File: src/rtl/div_man_iter_if.sv
// Handshake and operand/result bundle for the iterative mantissa divider.
// The master side issues start and operands; the slave side returns the
// registered quotient, flags and status.
interface div_man_iter_if #(
    parameter int SIZE_DATA = 24
);
    logic                 i_start;
    logic [SIZE_DATA-1:0] i_data_a;
    logic [SIZE_DATA-1:0] i_data_b;
    logic                 o_busy;
    logic                 o_valid;
    logic [SIZE_DATA-1:0] o_data_div;
    logic                 o_norm_flag;
    logic                 o_rounding;
    logic                 o_div_zero;

    modport master (
        output i_start, i_data_a, i_data_b,
        input  o_busy, o_valid, o_data_div, o_norm_flag, o_rounding, o_div_zero
    );

    modport slave (
        input  i_start, i_data_a, i_data_b,
        output o_busy, o_valid, o_data_div, o_norm_flag, o_rounding, o_div_zero
    );
endinterface

File: src/rtl/div_man_iter.sv
// Iterative radix-2 restoring mantissa divider, one quotient bit per clock.
// Produces SIZE_DATA+3 quotient bits (integer bit plus fraction incl. guard
// and round), then normalizes and forms the guard/round/sticky round-up flag.
// Optional feature macro: DIV_EARLY_TERM_EN -- stop iterating as soon as the
// partial remainder reaches zero and zero-fill the remaining quotient bits.
module div_man_iter #(
    parameter int SIZE_DATA = 24
) (
    input  logic           i_clk,
    input  logic           i_rst_n,
    div_man_iter_if.slave  bus
);
    localparam int QW = SIZE_DATA + 3;
    localparam int CW = $clog2(QW);
    localparam logic [CW-1:0] LAST_ITER = CW'(QW - 1);

    typedef enum logic [1:0] {
        ST_IDLE = 2'd0,
        ST_CALC = 2'd1,
        ST_DONE = 2'd2
    } state_t;

    state_t               state_r, state_nxt;
    logic [SIZE_DATA:0]   rem_r;
    logic [SIZE_DATA-1:0] div_r;
    logic [QW-2:0]        quo_r;      // bits gathered before the final step
    logic [CW-1:0]        cnt_r;
    logic                 dz_r;

    logic                 busy_r, valid_r, norm_r, rnd_r, dzo_r;
    logic [SIZE_DATA-1:0] mant_r;

    logic                 ge_s;
    logic [SIZE_DATA-1:0] rem_sub_s;
    logic [SIZE_DATA:0]   rem_step_s;
    logic [QW-1:0]        quo_step_s;
    logic [QW-1:0]        q_fin_s;
    logic                 accept_s, finish_s;
    logic [SIZE_DATA+1:0] result_s;

    // Normalize the raw quotient and derive {norm_flag, rounding, mantissa}.
    function automatic logic [SIZE_DATA+1:0] form_result(input logic [QW-1:0] q,
                                                         input logic rem_nz);
        logic g, r, s;
        if (q[QW-1]) begin
            g = q[2];
            r = q[1];
            s = rem_nz | q[0];
            form_result = {1'b0, g & (r | s), q[QW-1:3]};
        end else begin
            g = q[1];
            r = q[0];
            s = rem_nz;
            form_result = {1'b1, g & (r | s), q[QW-2:2]};
        end
    endfunction

    // One restoring step; R < 2b keeps the difference inside SIZE_DATA bits.
    always_comb begin
        ge_s       = (rem_r >= {1'b0, div_r});
        rem_sub_s  = rem_r[SIZE_DATA-1:0] - div_r;
        rem_step_s = ge_s ? {rem_sub_s, 1'b0} : {rem_r[SIZE_DATA-1:0], 1'b0};
        quo_step_s = {quo_r, ge_s};
    end

    // Next-state decode, operand accept and final-iteration detection.
    always_comb begin
        state_nxt = state_r;
        accept_s  = 1'b0;
        finish_s  = 1'b0;
        q_fin_s   = quo_step_s;
        case (state_r)
            ST_IDLE: begin
                if (bus.i_start) begin
                    state_nxt = ST_CALC;
                    accept_s  = 1'b1;
                end else begin
                    state_nxt = ST_IDLE;
                end
            end
            ST_CALC: begin
                if (dz_r) begin
                    state_nxt = ST_DONE;
                    finish_s  = 1'b1;
                end else if (cnt_r == LAST_ITER) begin
                    state_nxt = ST_DONE;
                    finish_s  = 1'b1;
`ifdef DIV_EARLY_TERM_EN
                end else if (rem_step_s == '0) begin
                    state_nxt = ST_DONE;
                    finish_s  = 1'b1;
                    q_fin_s   = quo_step_s << (LAST_ITER - cnt_r);
`endif
                end else begin
                    state_nxt = ST_CALC;
                end
            end
            ST_DONE: begin
                if (bus.i_start) begin
                    state_nxt = ST_CALC;
                    accept_s  = 1'b1;
                end else begin
                    state_nxt = ST_IDLE;
                end
            end
            default: begin
                state_nxt = ST_IDLE;
            end
        endcase
        result_s = form_result(q_fin_s, rem_step_s != '0);
    end

    // State register.
    always_ff @(posedge i_clk or negedge i_rst_n) begin
        if (!i_rst_n) begin
            state_r <= ST_IDLE;
        end else begin
            state_r <= state_nxt;
        end
    end

    // Datapath: capture operands on accept, otherwise iterate while in CALC.
    always_ff @(posedge i_clk or negedge i_rst_n) begin
        if (!i_rst_n) begin
            rem_r <= '0;
            div_r <= '0;
            quo_r <= '0;
            cnt_r <= '0;
            dz_r  <= 1'b0;
        end else if (accept_s) begin
            rem_r <= {1'b0, bus.i_data_a};
            div_r <= bus.i_data_b;
            quo_r <= '0;
            cnt_r <= '0;
            dz_r  <= (bus.i_data_b == '0);
        end else if (state_r == ST_CALC && !dz_r) begin
            rem_r <= rem_step_s;
            quo_r <= quo_step_s[QW-2:0];
            cnt_r <= cnt_r + CW'(1);
        end else begin
            rem_r <= rem_r;
        end
    end

    // Output registers: status every cycle, result only on entry to DONE.
    always_ff @(posedge i_clk or negedge i_rst_n) begin
        if (!i_rst_n) begin
            busy_r  <= 1'b0;
            valid_r <= 1'b0;
            mant_r  <= '0;
            norm_r  <= 1'b0;
            rnd_r   <= 1'b0;
            dzo_r   <= 1'b0;
        end else begin
            busy_r  <= (state_nxt != ST_IDLE);
            valid_r <= finish_s;
            if (finish_s && dz_r) begin
                mant_r <= '1;
                norm_r <= 1'b0;
                rnd_r  <= 1'b0;
                dzo_r  <= 1'b1;
            end else if (finish_s) begin
                mant_r <= result_s[SIZE_DATA-1:0];
                rnd_r  <= result_s[SIZE_DATA];
                norm_r <= result_s[SIZE_DATA+1];
                dzo_r  <= 1'b0;
            end else begin
                mant_r <= mant_r;
            end
        end
    end

    assign bus.o_busy      = busy_r;
    assign bus.o_valid     = valid_r;
    assign bus.o_data_div  = mant_r;
    assign bus.o_norm_flag = norm_r;
    assign bus.o_rounding  = rnd_r;
    assign bus.o_div_zero  = dzo_r;
endmodule

File: src/flat_wrapper.sv
// flat-port wrapper written by rule: the top's interface ports become plain ports
module div_man_iter_flat 
#(
    parameter int SIZE_DATA = 24
)
  (i_clk, i_rst_n, bus_i_start, bus_i_data_a, bus_i_data_b, bus_o_busy, bus_o_valid, bus_o_data_div, bus_o_norm_flag, bus_o_rounding, bus_o_div_zero);
  div_man_iter_if #(.SIZE_DATA(SIZE_DATA)) bus_i ();
  input  logic i_clk;
  input  logic i_rst_n;
  input wire logic [$bits(bus_i.i_start)-1:0] bus_i_start;
  input wire logic [$bits(bus_i.i_data_a)-1:0] bus_i_data_a;
  input wire logic [$bits(bus_i.i_data_b)-1:0] bus_i_data_b;
  output wire logic [$bits(bus_i.o_busy)-1:0] bus_o_busy;
  output wire logic [$bits(bus_i.o_valid)-1:0] bus_o_valid;
  output wire logic [$bits(bus_i.o_data_div)-1:0] bus_o_data_div;
  output wire logic [$bits(bus_i.o_norm_flag)-1:0] bus_o_norm_flag;
  output wire logic [$bits(bus_i.o_rounding)-1:0] bus_o_rounding;
  output wire logic [$bits(bus_i.o_div_zero)-1:0] bus_o_div_zero;
  assign bus_i.i_start = bus_i_start;
  assign bus_i.i_data_a = bus_i_data_a;
  assign bus_i.i_data_b = bus_i_data_b;
  assign bus_o_busy = bus_i.o_busy;
  assign bus_o_valid = bus_i.o_valid;
  assign bus_o_data_div = bus_i.o_data_div;
  assign bus_o_norm_flag = bus_i.o_norm_flag;
  assign bus_o_rounding = bus_i.o_rounding;
  assign bus_o_div_zero = bus_i.o_div_zero;
  div_man_iter #(.SIZE_DATA(SIZE_DATA)) u_core (.i_clk(i_clk), .i_rst_n(i_rst_n), .bus(bus_i));
endmodule
File: config.mk
export PLATFORM = ihp-sg13g2
export DESIGN_NAME = div_man_iter_flat
export DESIGN_NICKNAME = d
export VERILOG_FILES = /design/src/rtl/div_man_iter_if.sv /design/src/rtl/div_man_iter.sv /design/src/flat_wrapper.sv
export SDC_FILE = /design/constraint.sdc
export NUM_CORES = 1
export LEC_CHECK = 0
export ABC_AREA = 1
export BUFFER_PORTS_ARGS = -buffer_cell sg13g2_buf_2
export CELL_PAD_IN_SITES_DETAIL_PLACEMENT = 1
export CELL_PAD_IN_SITES_GLOBAL_PLACEMENT = 1
export CORE_ASPECT_RATIO = 1.25
export CORE_MARGIN = 20
export CORE_UTILIZATION = 45
export CTS_BUF_LIST = sg13g2_buf_16
export DETAILED_ROUTE_END_ITERATION = 12
export GPL_TIMING_DRIVEN = 0
export HOLD_SLACK_MARGIN = 0.08
export PLACE_DENSITY_LB_ADDON = 0.08
export SLEW_MARGIN = 30
export SYNTH_ARGS = -nofsm -noshare
export SYNTH_HDL_FRONTEND = slang
export SYNTH_SLANG_ARGS = --single-unit
File: constraint.sdc
create_clock -name i_clk -period 4.5 [get_ports i_clk]
set_clock_uncertainty 0.2 [all_clocks]
set_input_delay 0.9 -clock i_clk [delete_from_list [all_inputs] [get_ports i_clk]]
set_output_delay 0.9 -clock i_clk [all_outputs]
set_load 0.05 [all_outputs]
==> impl_metrics.toml, run 1 <==
[critical_path]
crit_slowest_cell = "dfrbpq_1"
required_ns = 4.40
reg2reg_depth = 40
path_common_cell = "nand2_2"
reg2reg_setup_slack_ns = 0.81
endpoint_kind = "flip-flop"
r2r-start = "u_core.div_r[0]"
critPathKind = "reg2reg"
cp_data_arrival_time_ns = 3.59
cp-start-kind = "flip-flop"
r2r_end = "u_core.bus.o_rounding"
slowest_delay_ns = 0.21
worstPathMaxFanout = 8

[routing]
antenna_left = 0
drt-total-wl_um = 27200
post_drt_via_cell_ratio = 6.22
drcViolationCount = 0
routedWlPerCell_um = 29.3
wl_metal3_um = 10700
drtIter0Drc = 301
routedLengthmetal2_um = 15400
dr.pass1.iters = 5
vias = 5787
routed-wl-metal4_um = 1140

[cells_and_area]
drive_gt1_frac = 0.140
fin_nets = 982
area_growth_pct = 16.8
layout.cells.non_filler = 930
n_antenna_cell = 0
fillers = 1681
final_util = 0.544
final_design_area_no_fill_sq_um = 13000

[timing]
period_share = 0.819
max_freq_mhz = 271
worst_slew_pin_slew_ns = 0.528
worst_slack_ns = 0.814
drv_fanout = 1
tns_ns = 0
finalCriticalPeriod_ns = 3.69
setup_viol = 0
relSlewSlack = 0.789
hold_violations = 0
whs_ns = 0.0892
maxSlewViolCount = 0
rsz0062_at_grt = "no"

[hold_path]
whs_path_depth = 2
holdPathEnd = "u_core.bus.o_data_div[13]"
hold_path_startpoint = "u_core.bus.o_data_div[13]"
min_path_type = "reg2reg"

[floorplan]
die_x_um = 181
nWellTaps = 0
initial_utilization = 0.466
coreArea_sq_um = 23800
dieArea_sq_um = 38900
rows = 45
io_pins = 80
die-height_um = 216

[global_route]
antenna_found_initial = 0
grt_pass1_wl_um = 42200
grt_pass1_vias = 6089
grtUsageTotal = 0.0960
grt_max_degree = 17
grt_overflow = 0

[flow_run]
max_cap_viol_count = 0

[cts]
post_cts_resized = 0
cts_tree = "done"
insertion_delay_ns = 0.22
cts_setup_buffers = 0
cts_root_buffer = "buf_16"
cts_buffer_depth = 2
htreeDepth = 4
cts-hold-fix-buffers = 0
cts.clk_slew.worst_paths_ns = 0.03
cts.sinks = 111
cts_buffers = 17

[power_and_ir_drop]
cellPowerDensity_nw_per_um2 = 410
p_clk_frac = 0.157
combPwrFrac = 0.443
vdd_ir_drop_max_v = 0.0168
switching_share = 0.371
finalPower_mw = 5.32
seq_power_share = 0.401
p_int_mw = 3.35
p_switching_mw = 1.97
leakage_nw = 656

[synthesis]
synth_warnings = 1
synth_nets = 832
synthTopCellsByCount = "nand2_1, inv_1, dfrbpq_1"
ys.flop_type = "dfrbpq_1"
yosysMostFrequentCell = "nand2_1"
syn_area_per_cell_sq_um = 14.2
netlist_instances = 781
synthDistinctLibCells = 27
yosys.area.top_type_share = 0.490
synth.cell_area_sq_um = 11100
synth_top_area_cell = "dfrbpq_1"
synth-seq-area-share = 0.490
synthTopCellsByArea = "dfrbpq_1, nand2_1, o21ai_1, inv_1, a22oi_1"
ys_seq_elements = 111

[place]
dp_slack_ns = 0.848
portBuffers = 79
gp_congestion = 0.522
dp_cells = 912
dp_hpwl_um = 22100
placed_cell_area_sq_um = 12200

[status]
status = "complete, but fails checks"
failed_checks = "fanout limit"
## worst max-delay path by stage
stage / slack, ns / endpoint / from
6_report: 0.81 / u_core.bus.o_rounding / u_core.div_r[0]
3_3_place_gp: 1.43 / u_core.bus.o_rounding / u_core.div_r[0]
2_1_floorplan: 1.89 / u_core.bus.o_rounding / u_core.div_r[0]
3_5_place_dp: 0.85 / u_core.bus.o_rounding / u_core.rem_r[1]
4_1_cts: 0.82 / u_core.bus.o_rounding / u_core.div_r[0]
5_1_grt: 0.50 / u_core.bus.o_rounding / u_core.div_r[0]
## cells in the final DEF, fill, tap and decap left out, types with 17 or more instances in the layout
cell and instances:
nand2_1 170, inv_1 118, dfrbpq_1 111, o21ai_1 94, buf_2 80, buf_1 79
nor2_1 50, a22oi_1 45, nand3_1 33, a21oi_1 26, nand2_2 22, buf_16 17
## worst max-delay path, delay by kind of cell (launching register included)
family	cells	cell delay (ns)
simple gates	33	2.16
buf+inv	5	0.67
compound gates	2	0.33
flops	1	0.21
## state kept, by name, summed over array words and instances (netlist names)
signal                  count
u_core.bus.o_busy           1
u_core.bus.o_data_div      24
u_core.bus.o_div_zero       1
u_core.bus.o_norm_flag      1
u_core.bus.o_rounding       1
u_core.cnt_r                5
u_core.div_r               24
u_core.dz_r                 1
u_core.quo_r               26
u_core.rem_r               25
u_core.state_r              2
## layout make-up
type | instances | area (sq um) | share of cell area
plain buffers | 34 | 319 | 0.0246
clock buffers | 17 | 771 | 0.0594
clock inverters | 1 | 5.44 | 0.000419
inverters | 119 | 655 | 0.0505
multi-input cells | 517 | 4700 | 0.362
flip-flops and latches | 111 | 5440 | 0.419
repair buffers | 131 | 1090 | 0.0843
## per-layer routing
layer	track usage	vias up	share of wire
Metal4	0.00451	0	0.042
Metal2	0.269	2744	0.57
Metal1	-	2908	-
Metal3	0.130	135	0.39
Metal5	0	-	0
## power groups by stage
stage,Clock (mW),Combinational [mW],Sequential [mW]
3_5_place_dp,0,2.34,2.14
6_report,0.833,2.36,2.13
3_3_place_gp,0,2.18,2.13
4_1_cts,0.841,2.36,2.13
2_1_floorplan,0,1.54,2.23
5_1_grt,0.873,2.61,2.17
## cell families (layout without fill, tap and decap cells)
logic type / Yosys count / count (layout) / share of synthesized area
compound gates: 172 / 172 / 0.150
xor+xnor: 24 / 24 / 0.0314
buf+inv: 153 / 302 / 0.0877
flops: 111 / 111 / 0.490
mux: 11 / 11 / 0.0180
simple gates: 310 / 310 / 0.223
(Power assumes the default switching activity.)
==> inputs of run 2 (changes only) <==
--- a/config.mk
+++ b/config.mk
@@ -5,13 +5,13 @@
 export SDC_FILE = /design/constraint.sdc
 export NUM_CORES = 1
 export LEC_CHECK = 0
-export ABC_AREA = 1
+export ABC_AREA = 0
 export BUFFER_PORTS_ARGS = -buffer_cell sg13g2_buf_2
 export CELL_PAD_IN_SITES_DETAIL_PLACEMENT = 1
 export CELL_PAD_IN_SITES_GLOBAL_PLACEMENT = 1
 export CORE_ASPECT_RATIO = 1.25
 export CORE_MARGIN = 20
-export CORE_UTILIZATION = 45
+export CORE_UTILIZATION = 42
 export CTS_BUF_LIST = sg13g2_buf_16
 export DETAILED_ROUTE_END_ITERATION = 12
 export GPL_TIMING_DRIVEN = 0
==> constraint.sdc (replaced) <==
create_clock -name i_clk -period 3.25 [get_ports i_clk]
set_clock_uncertainty 0.2 [all_clocks]
set_input_delay 0.65 -clock i_clk [delete_from_list [all_inputs] [get_ports i_clk]]
set_output_delay 0.65 -clock i_clk [all_outputs]
set_load 0.05 [all_outputs]
==> run 2 against run 1 <==
Critical endpoint unchanged; largest cell class is now multi-input combinational cells; critical path type unchanged; sequential cell count unchanged; the run still ends with fanout limit unresolved; sequential share of layout area is 3.9 points lower; area after synthesis up 11%; fmax grew 20%.
==> impl_metrics.toml, run 2 <==
[cts]
cts_buffers = 17
cts_tree = "done"
htreeDepth = 4
cts_buffer_depth = 2
cts.sinks = 111
cts_root_buffer = "buf_16"
cts-hold-fix-buffers = 0
insertion_delay_ns = 0.22
cts.clk_slew.worst_paths_ns = 0.03

[critical_path]
required_ns = 3.14
slowest_delay_ns = 0.30
reg2reg_setup_slack_ns = 0.19
cp_data_arrival_time_ns = 2.96
worstPathMaxFanout = 8
cp-start-kind = "flip-flop"
path_common_cell = "buf_4"
crit_buf_inv = 7
critPathKind = "reg2reg"
endpoint_kind = "flip-flop"
crit_chain = "buf_16 -> buf_2 -> nand2b_2 -> nand4_1 -> buf_1 -> nor2b_1 -> or3_1 -> nand4_1 -> buf_4 -> a221oi_1 -> buf_4 -> or2_1 -> buf_4 -> buf_4 -> nor2_2 -> a221oi_1 -> nor3_2 -> nand4_1 -> a22oi_1 -> o21ai_1"
crit_slowest_cell = "a221oi_1"
path_delay_family = "simple AND/OR/NAND/NOR gates"

[global_route]
grt_overflow = 0
grt_pass1_wl_um = 47800
antenna_found_initial = 0
grtUsageTotal = 0.0945
grt_max_degree = 17
grt_pass1_vias = 6657

[place]
portBuffers = 79
gp_congestion = 0.530
dp_hpwl_um = 25600
placed_cell_area_sq_um = 13500

[synthesis]
synth.cell_area_sq_um = 12300
yosysMostFrequentCell = "dfrbpq_1"
syn_area_per_cell_sq_um = 15.1
synth_nets = 869
yosys.area.top_type_share = 0.441
synth_warnings = 1
synth-seq-area-share = 0.441
netlist_instances = 818
ys_seq_elements = 111
synthTopCellsByCount = "dfrbpq_1, o21ai_1, inv_1"
ys.flop_type = "dfrbpq_1"
synth_top_area_cell = "dfrbpq_1"
synthDistinctLibCells = 37
synthTopCellsByArea = "dfrbpq_1, o21ai_1, mux2_1, xnor2_1, nand2_1"

[cells_and_area]
final_design_area_no_fill_sq_um = 14300
largest_register = "u_core.quo_r"
reg_top3 = "u_core.quo_r: 26 flops, u_core.rem_r: 25 flops"
area_growth_pct = 16.1
fin_nets = 1031
drive_gt1_frac = 0.132
layout_common_cells = "dfrbpq_1, buf_1, o21ai_1"
largest_register_ff_count = 26
final_common_cell = "dfrbpq_1"
n_antenna_cell = 0
fillers = 1964

[routing]
post_drt_via_cell_ratio = 6.52
drt-total-wl_um = 31700
antenna_left = 0
dr.pass1.iters = 4
drtIter0Drc = 412
vias = 6384
drcViolationCount = 0
routedWlPerCell_um = 32.3

[floorplan]
coreArea_sq_um = 28300
dieArea_sq_um = 44800
die_x_um = 193
nWellTaps = 0
io_pins = 80
rows = 49
die-height_um = 232
initial_utilization = 0.436

[timing]
max_freq_mhz = 327
setup_viol = 0
tns_ns = 0
period_share = 0.942
drv_fanout = 1
hold_violations = 0
rsz0062_at_grt = "no"
relSlewSlack = 0.872
whs_ns = 0.0884
worst_slew_pin_slew_ns = 0.321
finalCriticalPeriod_ns = 3.06
maxSlewViolCount = 0

[status]
failed_checks = "fanout limit"
status = "complete, but fails checks"

[flow_run]
max_cap_viol_count = 0

[hold_path]
min_path_type = "reg2reg"
==> run 2: timing repair <==
action                                  CTS  global route
gates cloned                              0             0
resized for setup                         3             4
setup buffers                             1             5
pin swaps                                 1             7
endpoints found under the setup margin    8             8
==> run 2: per-layer routing <==
metal	global-route usage	vias to the layer above	wire length, um
Metal3	0.133	136	12500
Metal5	0	-	1
Metal4	0.00175	2	958
Metal1	-	3221	-
Metal2	0.255	3025	18200
==> run 2: cells by family (layout without fill, tap and decap cells) <==
kind of cell | Yosys count | in the layout | synth area share
buffers and inverters | 144 | 305 | 0.0847
multiplexers | 33 | 33 | 0.0486
AND/OR/NAND/NOR | 287 | 287 | 0.210
flip-flops | 111 | 111 | 0.441
AO/OA/AOI/OAI | 190 | 190 | 0.153
XOR/XNOR | 53 | 53 | 0.0624
==> run 2: area by class of cell <==
| cell class | count | area (sq um) | share of cell area |
|---|---|---|---|
| multi-input cells | 563 | 5870 | 0.410 |
| flip-flops and latches | 111 | 5440 | 0.380 |
| repair buffers | 143 | 1190 | 0.0834 |
| clock buffers | 17 | 771 | 0.0538 |
| plain buffers | 66 | 621 | 0.0433 |
| inverters | 78 | 425 | 0.0296 |
| clock inverters | 1 | 5.44 | 0.000380 |
==> run 2: through the flow <==
step / utilization / cells / setup WS (ns)
after detailed placement: 0.477 / 955 / -0.155
final: 0.507 / 979 / 0.189
after floorplan: - / 818 / 0.845
after CTS: 0.504 / 974 / 0.000584
after global routing: 0.507 / 979 / 0.0119
after global placement: 0.462 / 897 / 0.292
==> run 2: final timing paths <==
path,start,cells past startpoint,endpoint
worst max register to register,u_core.rem_r[7],20,u_core.bus.o_rounding
worst min-delay path,u_core.quo_r[18],2,u_core.quo_r[18]
max in group asynchronous,i_rst_n,5,u_core.div_r[3]
worst max-delay path,u_core.rem_r[7],20,u_core.bus.o_rounding
min in group asynchronous,i_rst_n,3,u_core.rem_r[18]
worst min register to register,u_core.quo_r[18],2,u_core.quo_r[18]
==> run 2: worst register-to-register path, stage delays in order, from the launching register on <==
cell and delay (ns):
dfrbpq_1 0.20, buf_16 0.09, buf_2 0.11, nand2b_2 0.13
nand4_1 0.07, buf_1 0.11, nor2b_1 0.16, or3_1 0.12
nand4_1 0.17, buf_4 0.14, a221oi_1 0.14, buf_4 0.16
or2_1 0.12, buf_4 0.12, buf_4 0.14, nor2_2 0.06
a221oi_1 0.30, nor3_2 0.12, nand4_1 0.08, a22oi_1 0.10
o21ai_1 0.09
Power of run 2 is not shown: default switching activity piles up to over one toggle a cycle in this logic, so the estimate is an artifact.
